--- src/rtl/cache_pkg.sv ---
// cache_pkg: shared FSM state encoding and block geometry for the cache fill path
package cache_pkg;
  typedef enum logic [1:0] {IDLE = 2'b00, FILL = 2'b01, TAG_WR = 2'b10} state_e;
  localparam int WORDS_PER_BLOCK = 8;
  localparam int BLOCK_OFFSET_BITS = 4;
  localparam int WORD_BYTES = 2;
  localparam int ADDR_W = 16;
  localparam int DATA_W = 16;
  localparam int CNT_W = $clog2(WORDS_PER_BLOCK);
endpackage

--- src/rtl/fill_counter.sv ---
// fill_counter: block word counter with sticky done flag, enable and synchronous clear
module fill_counter
  import cache_pkg::*;
(
  input  logic             clk,
  input  logic             rst,
  input  logic             clr,
  input  logic             en,
  output logic [CNT_W-1:0] cnt,
  output logic             done
);
  logic [CNT_W:0] cnt_q, cnt_d;
  always_comb cnt_d = clr ? '0 : (en && !cnt_q[CNT_W]) ? cnt_q + 1'b1 : cnt_q;
  always_ff @(posedge clk) cnt_q <= rst ? '0 : cnt_d;
  assign cnt  = cnt_q[CNT_W-1:0];
  assign done = cnt_q[CNT_W];
endmodule

--- src/rtl/cache_fill_fsm.sv ---
// cache_fill_fsm: cache miss block-fill FSM; CACHE_FILL_PERF_EN adds saturating miss/stall counters
module cache_fill_fsm
  import cache_pkg::*;
(
  input  logic              clk,
  input  logic              rst,
  input  logic              miss_detected,
  input  logic [ADDR_W-1:0] miss_address,
  input  logic              memory_data_valid,
  input  logic [DATA_W-1:0] memory_data,
  output logic              fsm_busy,
  output logic              mem_read_en,
  output logic [ADDR_W-1:0] memory_address,
  output logic              write_data_array,
  output logic              write_tag_array,
  output logic [CNT_W-1:0]  word_num,
`ifdef CACHE_FILL_PERF_EN
  output logic [15:0]       perf_miss_count,
  output logic [15:0]       perf_stall_cycles,
`endif
  output logic [DATA_W-1:0] fill_data
);
  localparam logic [ADDR_W-1:0] BASE_MASK = {{(ADDR_W-BLOCK_OFFSET_BITS){1'b1}}, {BLOCK_OFFSET_BITS{1'b0}}};
  state_e state_q, state_d;
  logic [ADDR_W-1:0] base_q, base_d;
  logic [CNT_W-1:0] req_cnt, rcv_cnt;
  logic req_done, rcv_done, in_idle, in_fill, accept, last_word;
  fill_counter u_req (.clk(clk), .rst(rst), .clr(in_idle), .en(mem_read_en), .cnt(req_cnt), .done(req_done));
  fill_counter u_rcv (.clk(clk), .rst(rst), .clr(in_idle), .en(write_data_array), .cnt(rcv_cnt), .done(rcv_done));
  always_comb begin
    in_idle          = state_q == IDLE;
    in_fill          = state_q == FILL;
    accept           = in_idle && miss_detected;
    mem_read_en      = in_fill && !req_done;
    write_data_array = in_fill && memory_data_valid && !rcv_done;
    last_word        = write_data_array && rcv_cnt == CNT_W'(WORDS_PER_BLOCK - 1);
    write_tag_array  = state_q == TAG_WR;
    fsm_busy         = !in_idle;
    memory_address   = mem_read_en ? base_q | ADDR_W'({req_cnt, {$clog2(WORD_BYTES){1'b0}}}) : '0;
    word_num         = write_data_array ? rcv_cnt : '0;
    fill_data        = memory_data;
    base_d           = accept ? miss_address & BASE_MASK : base_q;
    state_d          = in_idle ? (miss_detected ? FILL : IDLE) : in_fill ? (last_word ? TAG_WR : FILL) : IDLE;
  end
  always_ff @(posedge clk) begin
    if (rst) begin
      state_q <= IDLE;
      base_q  <= '0;
    end else begin
      state_q <= state_d;
      base_q  <= base_d;
    end
  end
`ifdef CACHE_FILL_PERF_EN
  logic [15:0] perf_miss_q, perf_stall_q;
  always_ff @(posedge clk) begin
    if (rst) begin
      perf_miss_q  <= '0;
      perf_stall_q <= '0;
    end else begin
      if (accept && !(&perf_miss_q)) perf_miss_q <= perf_miss_q + 1'b1;
      if (fsm_busy && !(&perf_stall_q)) perf_stall_q <= perf_stall_q + 1'b1;
    end
  end
  assign perf_miss_count   = perf_miss_q;
  assign perf_stall_cycles = perf_stall_q;
`endif
endmodule

--- config.mk ---
export PLATFORM = asap7
export DESIGN_NAME = cache_fill_fsm
export DESIGN_NICKNAME = d
export VERILOG_FILES = /design/src/rtl/cache_pkg.sv /design/src/rtl/fill_counter.sv /design/src/rtl/cache_fill_fsm.sv
export SDC_FILE = /design/constraint.sdc
export NUM_CORES = 1
export LEC_CHECK = 0
export BUFFER_PORTS_ARGS = -buffer_cell BUFx2_ASAP7_75t_R
export CAP_MARGIN = 20
export CORE_ASPECT_RATIO = 0.75
export CORE_UTILIZATION = 40
export CORNER = TC
export DETAILED_ROUTE_END_ITERATION = 7
export GPL_TIMING_DRIVEN = 0
export PLACE_DENSITY = 0.81
export SYNTH_ARGS = -nofsm -noshare
export SYNTH_HDL_FRONTEND = slang
export SYNTH_HIERARCHICAL = 1
export SYNTH_MINIMUM_KEEP_SIZE = 0
export SYNTH_SLANG_ARGS = --single-unit
--- constraint.sdc ---
# times in ps, capacitances in fF
create_clock -name clk -period 275 [get_ports clk]
set_clock_uncertainty 20 [all_clocks]
set_input_delay 13.75 -clock clk [delete_from_list [all_inputs] [get_ports clk]]
set_output_delay 13.75 -clock clk [all_outputs]
set_load 3 [all_outputs]
==> results of run 1 <==
-- registers in the layout (all words and copies together) (netlist names) --
| signal | flops |
|---|---|
| base_q | 12 |
| u_rcv/cnt_q | 4 |
| u_req/cnt_q | 4 |
| state_q | 2 |
-- power by group --
| group | leakage (nW) | switching, mW | internal (mW) | total (mW) |
|---|---|---|---|---|
| Sequential | 5.02 | 0.00564 | 0.100 | 0.106 |
| Combinational | 23.1 | 0.0308 | 0.0362 | 0.0670 |
| Clock | 0.341 | 0.0295 | 0.0179 | 0.0474 |
-- critical path, delay by kind of cell, from the launching register on --
kind	cells	cell delay (ps)
DFF	1	69
buffers and inverters	3	63
and+or+nand+nor	2	61
-- how the worst min path moves through the flow --
stage | startpoint | endpoint | slack [ps] | cells past startpoint
2_1_floorplan | rst | state_q[0] | -11 | 1
3_3_place_gp | rst | state_q[0] | 15 | 2
3_5_place_dp | rst | state_q[0] | 16 | 2
4_1_cts | memory_data_valid | state_q[1] | 3 | 4
5_1_grt | memory_data_valid | state_q[1] | 1 | 4
6_report | memory_data_valid | state_q[1] | 3 | 4
-- Yosys cell counts --
library cell,number
NAND2x1,13
INVx4,1
AO21x1,2
AND5x2,3
BUFx12f,2
XNOR2x2,2
OA21x2,3
BUFx3,1
AND4x1,2
INVx2,9
BUFx2,18
OR4x1,2
AND2x4,2
INVx1,6
AO21x2,2
DFFHQNx1,22
AND2x2,11
OA211x2,12
TIELOx1,1
AOI211x1,1
AND4x2,1
AND3x1,3
OR3x2,1
NAND3x2,1
NOR2x2,10
NOR2x1,4
-- what timing repair did --
action / in CTS / in global routing
hold buffers: 29 / 0
setup buffers: 4 / 3
pin swaps: 1 / 3
gates resized for setup: 1 / 35
gates cloned: 0 / 1
hold endpoints to repair: 20 / 0
endpoints found under the setup margin: 16 / 17
-- kinds of logic (layout without fill, tap and decap cells) --
| group | Yosys count | count (layout) | share of synthesized area |
|---|---|---|---|
| other | 1 | 1 | 0.002417 |
| AOI/OAI and AO/OA | 20 | 20 | 0.1249 |
| buffers and inverters | 37 | 131 | 0.1547 |
| DFF | 22 | 22 | 0.3546 |
| xor gates and xnor gates | 2 | 2 | 0.01773 |
| and+or+nand+nor | 53 | 53 | 0.3457 |
-- per-layer routing --
layer / global-route usage / up-vias
M4: 0.03441 / 39
M5: 0.03107 / 0
M7: 0 / -
M3: 0.1186 / 116
M6: 0 / 0
M1: - / 609
M2: 0.1349 / 748
-- through the flow --
stage	TNS, ps	cell area, um^2	power [mW]
finish	-11.64	27.51	0.2201
global placement	0	23.20	0.1631
global route	-118.3	27.51	0.2257
floorplan	0	18.11	0.1491
detailed placement	0	23.20	0.1633
CTS	0	26.01	0.2145
-- area by class of cell --
class	count	area share
timing repair buffer	90	0.2803
tap	42	0.04452
inverter	16	0.03180
buffer	21	0.06995
clock buffer	4	0.01219
sequential	22	0.2342
tie	1	0.001590
multi-input combinational	75	0.3254
==> flow_metrics.env, run 1 <==
export IMPL_finalHoldViolations=0
export IMPL_multiInputGateArea_um2=8.952
export IMPL_seqCellArea_um2=6.444
export IMPL_wl_m2_um=164
export IMPL_design_die_area_um2=76.42
export IMPL_worstPathMaxFanout=5
export IMPL_final_nets=266
export IMPL_result_of_the_run="finished, violations left"
export IMPL_timing_hold_worst_class="in2reg"
export IMPL_period_minus_slack_ps=277.6
export IMPL_r2r_slack_ps=11
export IMPL_largest_area_contributor_in_the_netlist="DFFHQNx1"
export IMPL_top_layer="M5"
export IMPL_stdcell_count=271
export IMPL_ys_top_cells_by_area="DFFHQNx1 35%, NOR2x2 8.1%, OA211x2 7.7%"
export IMPL_reg2reg_depth=6
export IMPL_power_leakage_nw=28.49
export IMPL_clock_tree_from_tritoncts="built"
export IMPL_r2r_start="state_q[1]"
export IMPL_maxSlewViolCount=0
export IMPL_synth_top_cell_area_share=0.3546
export IMPL_final_fill_count=206
export IMPL_grt_overflow=0
export IMPL_slew_limit_headroom=0.8390
export IMPL_setup_worst_path_end="memory_address[11]"
export IMPL_fraction_of_final_layout_cells_sized_beyond_drive_strength_1=0.7642
export IMPL_worst_slack_ps=-2.600
export IMPL_postSynthRegisterBits=22
export IMPL_synthToLayoutAreaGrowth_pct=52.05
export IMPL_design_core_area_um2=43.78
export IMPL_final_period_utilization=1.009
export IMPL_drt_first_iter_violations=9
export IMPL_worst_setup_path_start_kind="register"
export IMPL_grt_usage=0.06456
export IMPL_seq_area_frac_synth=0.3546
export IMPL_remaining_drc_errors=0
export IMPL_post_synth_cell_types=26
export IMPL_insertion_delay_ps=48
export IMPL_post_place_cells=230
export IMPL_avgSynthCellArea_um2=0.1340
export IMPL_route_detailed_wl_per_inst_um=1.587
export IMPL_maximum_clock_frequency_ghz=3.602
export IMPL_m3_wirelength_um=197
export IMPL_first_global_vias=1522
export IMPL_hold_ws_ps=3.243
export IMPL_timing_rr_end="u_rcv/cnt_q[2]"
export IMPL_netlist_area_um2=18.09
export IMPL_timing_critical_path_mode_cell="BUFx6f"
export IMPL_clk_transition_reported_paths_ps=37
export IMPL_firstDrtPassIters=2
export IMPL_setup_violations_final=6
export IMPL_die_w_um=9.766
export IMPL_start_point_of_the_critical_path="state_q[1]"
export IMPL_setup_worst_path_class="reg2out"
export IMPL_number_of_cells_produced_by_synthesis=135
export IMPL_failed_checks="setup timing"
export IMPL_arrival_ps=244
export IMPL_power_per_cell_area_nw_per_um2=8000
export IMPL_grt_pass1_wl_um=644
export IMPL_nature_of_the_critical_path_endpoint="output pin"
export IMPL_cell_chosen_for_the_clock_root="BUFx2"
export IMPL_cts_max_path_buffers=2
export IMPL_antenna_cells_inserted=0
export IMPL_synthesis_yosys_warnings=34
export IMPL_detail_route_vias_per_cell=5.579
export IMPL_worst_pin_slew_ps=51.53
export IMPL_peak_supply_drop_v=0.002653
export IMPL_routed_wire_length_um=430
export IMPL_crit_chain="INVx2 > OR3x2 > BUFx6f > NOR2x2 > BUFx6f"
export IMPL_pin_count_of_the_biggest_net_entering_global_routing=13
export IMPL_layout_common_cells="88 x BUFx2, 20 x DFFHQNx1, 14 x BUFx6f"
export IMPL_htree_num_levels=1
export IMPL_slowest_delay_ps=69
export IMPL_placement_rows=21
export IMPL_cts_inserted_buffers=3
export IMPL_m4RoutedLength_um=41
export IMPL_rsz_0062_raised_after_global_routing="true"
export IMPL_die_height_um=7.825
export IMPL_synthesis_nets=171
export IMPL_cpMaxStageDelayCell="DFFHQNx2"
export IMPL_globalplace_congestion=0.5074
export IMPL_detail_route_antenna_nets=0
export IMPL_io_buffer_count=53
export IMPL_initial_core_util=0.4133
export IMPL_layout_core_utilization=0.6284
export IMPL_cts_sink_count=22
export IMPL_max_cap_check_violation_count=0
export IMPL_route_vias_total=1512
export IMPL_worstPathRequired_ps=241
export IMPL_place_worst_setup_slack_ps=3.951
export IMPL_ports=75
export IMPL_post_dp_hpwl_um=290.2
export IMPL_final_common_cell="BUFx2"
Power figures use the tool's default switching activity.
==> run 2: changes to the inputs <==
PLACE_DENSITY = 0.78   (was 0.81)
clock period = 335 ps   (was 275 ps; I/O delays follow)
==> flow_metrics.env, run 2 (synthesis results as in run 1) <==
export IMPL_power_leakage_nw=23.25
export IMPL_remaining_drc_errors=0
export IMPL_htree_num_levels=1
export IMPL_die_w_um=9.766
export IMPL_final_fill_count=243
export IMPL_worst_slack_ps=21.77
export IMPL_setup_worst_path_end="memory_address[12]"
export IMPL_slew_limit_headroom=0.7777
export IMPL_final_nets=258
export IMPL_result_of_the_run="complete, no violations"
export IMPL_pin_count_of_the_biggest_net_entering_global_routing=14
export IMPL_globalplace_congestion=0.5213
export IMPL_design_core_area_um2=43.78
export IMPL_clock_tree_from_tritoncts="built"
export IMPL_setup_violations_final=0
export IMPL_io_buffer_count=53
export IMPL_firstDrtPassIters=3
export IMPL_setup_worst_path_class="reg2out"
export IMPL_route_detailed_wl_per_inst_um=1.460
export IMPL_start_point_of_the_critical_path="state_q[1]"
export IMPL_finalHoldViolations=0
export IMPL_regMostFlops="base_q"
export IMPL_grt_usage=0.06396
export IMPL_layout_common_cells="103 x BUFx2, 22 x DFFHQNx1, 13 x NAND2x1"
export IMPL_worstPathMaxFanout=10
export IMPL_cts_sink_count=22
export IMPL_timing_hold_worst_class="in2reg"
export IMPL_initial_core_util=0.4133
export IMPL_post_cts_setup_buffers=0
export IMPL_detail_route_vias_per_cell=5.395
export IMPL_antenna_cells_inserted=0
export IMPL_stdcell_count=263
export IMPL_layout_top_registers="base_q x12, u_rcv/cnt_q x4, u_req/cnt_q x4"
export IMPL_final_common_cell="BUFx2"
export IMPL_cts_inserted_buffers=3
export IMPL_arrival_ps=276
export IMPL_route_vias_total=1419
export IMPL_detail_route_antenna_nets=0
export IMPL_worst_setup_path_start_kind="register"
export IMPL_peak_supply_drop_v=0.001889
export IMPL_reg2reg_depth=6
export IMPL_cell_chosen_for_the_clock_root="BUFx2"
export IMPL_r2r_start="state_q[1]"
export IMPL_insertion_delay_ps=50
export IMPL_largest_register_ffs=12
export IMPL_r2r_slack_ps=52
export IMPL_worst_pin_slew_ps=71.14
export IMPL_maximum_clock_frequency_ghz=3.193
export IMPL_worstPathRequired_ps=298
export IMPL_final_period_utilization=0.9350
export IMPL_max_cap_check_violation_count=0
export IMPL_routed_wire_length_um=384
export IMPL_clk_transition_reported_paths_ps=38
export IMPL_cts_max_path_buffers=2
export IMPL_synthToLayoutAreaGrowth_pct=41.42
export IMPL_grt_overflow=0
export IMPL_die_height_um=7.825
export IMPL_post_dp_hpwl_um=292.9
export IMPL_period_minus_slack_ps=313.2
export IMPL_timing_rr_end="u_req/cnt_q[2]"
export IMPL_setup_tns_final_ps=0
export IMPL_ports=75
export IMPL_placement_rows=21
export IMPL_rsz_0062_raised_after_global_routing="false"
export IMPL_fraction_of_final_layout_cells_sized_beyond_drive_strength_1=0.7466
export IMPL_grt_pass1_wl_um=631
export IMPL_post_place_cells=230
export IMPL_maxSlewViolCount=0
export IMPL_design_die_area_um2=76.42
export IMPL_first_global_vias=1508
export IMPL_drt_first_iter_violations=5
export IMPL_place_worst_setup_slack_ps=52.95
export IMPL_nature_of_the_critical_path_endpoint="output pin"
export IMPL_power_per_cell_area_nw_per_um2=6753
export IMPL_p_total_uw=172.8
[run 2: cell count changes in the layout (fill, tap and decap cells not counted)]
cell / change
BUFx2: +15
BUFx6f: -14
BUFx3: -9
AND2x2: +2
AND2x4: -2
DFFHQNx1: +2
DFFHQNx2: -2
BUFx4f: -1
INVx3: +1
[run 2: area by class of cell]
class / instances / area (um^2) / area share
Timing Repair Buffer: 82 / 5.978 / 0.2336
Multi-Input combinational cell: 75 / 8.835 / 0.3453
Inverter: 16 / 0.8748 / 0.03419
Buffer: 21 / 1.925 / 0.07521
Tie cell: 1 / 0.04374 / 0.001709
Clock inverter: 1 / 0.07290 / 0.002849
Tap cell: 42 / 1.225 / 0.04786
Clock buffer: 3 / 0.2187 / 0.008547
Sequential cell: 22 / 6.415 / 0.2507
[run 2: through the flow]
| stage | utilization | cell area [um^2] | hold WS (ps) |
|---|---|---|---|
| after floorplan | - | 18.09 | -7.557 |
| after global placement | 0.5295 | 23.18 | 16.92 |
| final | 0.5844 | 25.59 | 3.886 |
| after global routing | 0.5844 | 25.59 | 1.794 |
| after detailed placement | 0.5295 | 23.18 | 16.91 |
| after CTS | 0.5844 | 25.59 | 3.619 |
[run 2: worst min-delay path by stage]
stage	from	endpoint	cells after the start
floorplan	rst	state_q[0]	1
global placement	rst	state_q[0]	2
detailed placement	rst	state_q[0]	2
CTS	memory_data_valid	state_q[1]	4
global route	memory_data_valid	state_q[1]	4
finish	memory_data_valid	state_q[1]	4
[run 2: per-layer routing]
metal | routed length (um) | track usage | up-vias
M7 | 0 | 0 | -
M6 | 0 | 0 | 0
M5 | 28 | 0.02638 | 0
M4 | 39 | 0.03962 | 37
M3 | 172 | 0.1260 | 91
M2 | 143 | 0.1229 | 698
M1 | - | - | 593
[run 2: critical path: stages, from the launching register on]
cell      delay [ps]
DFFHQNx1          87
INVx2             18
OR3x2             52
BUFx12f           32
NOR2x2            11
BUFx2             24
[run 2: power breakdown]
group | switching, mW | total [mW] | internal (mW)
Clock | 0.0256 | 0.0361 | 0.0106
Sequential | 0.00503 | 0.0871 | 0.0820
Combinational | 0.0234 | 0.0496 | 0.0261
[run 2: repair_timing]
action,4_1_cts,5_1_grt
hold endpoints to repair,20,0
gates resized for setup,0,0
hold buffers,29,0
endpoints found under the setup margin,0,0
==> run 3: changes to the inputs <==
CTS_CLUSTER_SIZE = 25   (was not set)
MAX_ROUTING_LAYER = M5   (was not set)
PLACE_DENSITY = not set   (was 0.78)
PLACE_DENSITY_LB_ADDON = 0.15   (was not set)
==> flow_metrics.env, run 3 (synthesis results as in run 1) <==
export IMPL_cell_chosen_for_the_clock_root="BUFx2"
export IMPL_synthToLayoutAreaGrowth_pct=40.61
export IMPL_rsz_0062_raised_after_global_routing="false"
export IMPL_first_global_vias=1507
export IMPL_insertion_delay_ps=47
export IMPL_setup_worst_path_class="reg2out"
export IMPL_design_die_area_um2=76.42
export IMPL_finalHoldViolations=0
export IMPL_max_cap_check_violation_count=0
export IMPL_antenna_cells_inserted=0
export IMPL_peak_supply_drop_v=0.002534
export IMPL_layout_top_registers="base_q x12, u_rcv/cnt_q x4, u_req/cnt_q x4"
export IMPL_fraction_of_final_layout_cells_sized_beyond_drive_strength_1=0.7443
export IMPL_arrival_ps=271
export IMPL_maximum_clock_frequency_ghz=3.250
export IMPL_regMostFlops="base_q"
export IMPL_largest_register_ffs=12
export IMPL_detail_route_antenna_nets=0
export IMPL_drt_first_iter_violations=4
export IMPL_initial_core_util=0.4133
export IMPL_hold_ws_ps=3.585
export IMPL_worst_hold_startpoint="rst"
export IMPL_pin_count_of_the_biggest_net_entering_global_routing=12
export IMPL_ports=75
export IMPL_cpMaxStageDelayCell="DFFHQNx1"
export IMPL_timing_hold_worst_class="in2reg"
export IMPL_route_detailed_wl_per_inst_um=1.437
export IMPL_layout_common_cells="102 x BUFx2, 22 x DFFHQNx1, 13 x NAND2x1"
export IMPL_slowest_delay_ps=85
export IMPL_reg2reg_depth=6
export IMPL_grt_pass1_wl_um=623
export IMPL_result_of_the_run="complete, no violations"
export IMPL_worst_slack_ps=27.32
export IMPL_min_to="u_rcv/cnt_q[1]"
export IMPL_slew_limit_headroom=0.7797
export IMPL_crit_chain="INVx2 > OR3x2 > BUFx12f > NOR2x2 > BUFx2"
export IMPL_post_dp_hpwl_um=309.5
export IMPL_clock_tree_from_tritoncts="built"
export IMPL_htree_num_levels=1
export IMPL_timing_rr_end="u_req/cnt_q[2]"
export IMPL_clk_transition_reported_paths_ps=35
export IMPL_nature_of_the_critical_path_endpoint="output pin"
export IMPL_cts_inserted_buffers=3
export IMPL_firstDrtPassIters=2
export IMPL_final_period_utilization=0.9184
export IMPL_maxSlewViolCount=0
export IMPL_worst_setup_path_start_kind="register"
export IMPL_die_height_um=7.825
export IMPL_power_leakage_nw=23.10
export IMPL_route_vias_total=1404
export IMPL_period_minus_slack_ps=307.7
export IMPL_worstPathMaxFanout=10
export IMPL_routed_wire_length_um=375
export IMPL_io_buffer_count=53
export IMPL_place_worst_setup_slack_ps=55.28
export IMPL_stdcell_count=261
export IMPL_post_cts_setup_buffers=0
export IMPL_critPathTopFamily="flip-flops"
export IMPL_setup_tns_final_ps=0
export IMPL_worst_pin_slew_ps=70.50
export IMPL_path_buf_inv=3
export IMPL_setup_violations_final=0
export IMPL_grt_usage=0.08266
export IMPL_cts_sink_count=22
export IMPL_start_point_of_the_critical_path="state_q[1]"
export IMPL_detail_route_vias_per_cell=5.379
export IMPL_globalplace_congestion=0.6084
export IMPL_power_per_cell_area_nw_per_um2=6602
export IMPL_design_core_area_um2=43.78
export IMPL_final_common_cell="BUFx2"
export IMPL_final_fill_count=248
export IMPL_final_nets=257
export IMPL_post_place_cells=230
export IMPL_r2r_slack_ps=55
export IMPL_die_w_um=9.766
export IMPL_placement_rows=21
export IMPL_remaining_drc_errors=0
export IMPL_cts_hold_repair_buffers=28
export IMPL_r2r_start="state_q[1]"
export IMPL_cts_max_path_buffers=2
export IMPL_hold_depth=4
export IMPL_grt_overflow=0
export IMPL_worstPathRequired_ps=298
export IMPL_postCtsResizedCells=0
==> run 3: changes by cell type in the layout (fill, tap and decap cells not counted), sizes merged <==
cell  delta
INV      -1
BUF      -1
==> run 3: worst max path at each step <==
stage / to / slack [ps] / depth (start not counted)
finish: memory_address[12] / 27 / 5
global route: memory_address[12] / 16 / 5
CTS: memory_address[12] / 25 / 5
detailed placement: u_req/cnt_q[2] / 55 / 6
global placement: u_req/cnt_q[2] / 57 / 6
floorplan: u_req/cnt_q[2] / 60 / 6
==> run 3: metrics by stage <==
step | utilization | area [um^2] | power, mW
floorplan | - | 18.09 | 0.1224
global placement | 0.5295 | 23.18 | 0.1339
detailed placement | 0.5295 | 23.18 | 0.1344
CTS | 0.5811 | 25.44 | 0.1695
global route | 0.5811 | 25.44 | 0.1733
finish | 0.5811 | 25.44 | 0.1680
==> run 3: layer usage <==
layer	global-route usage	routed length, um	share of wire
M4	0.02659	30	0.080
M2	0.1359	160	0.43
M7	-	0	0
M3	0.1268	163	0.43
M6	-	0	0
M5	0.01934	21	0.056
==> run 3: worst reg2reg max path, stage by stage (launching register included) <==
cell and delay, ps:
DFFHQNx1 85, INVx2 17, OR3x2 51, INVx4 18, AND2x4 24, AND5x2 40, AO21x2 17
==> run 3: report_power, final <==
part	total (mW)	switching, mW	leakage, nW	internal (mW)
registers	0.0871	0.00499	4.92	0.0821
logic	0.0491	0.0232	18.0	0.0260
clock network	0.0317	0.0223	0.205	0.00940
==> run 3: final cells by class <==
cell class | count | area [um^2] | share of cell area
multi-input cells | 75 | 8.835 | 0.3473
plain buffers | 21 | 1.925 | 0.07564
clock buffers | 3 | 0.2187 | 0.008596
flip-flops and latches | 22 | 6.415 | 0.2521
well taps | 42 | 1.225 | 0.04814
repair buffers | 81 | 5.905 | 0.2321
inverters | 16 | 0.8748 | 0.03438
tie cells | 1 | 0.04374 | 0.001719
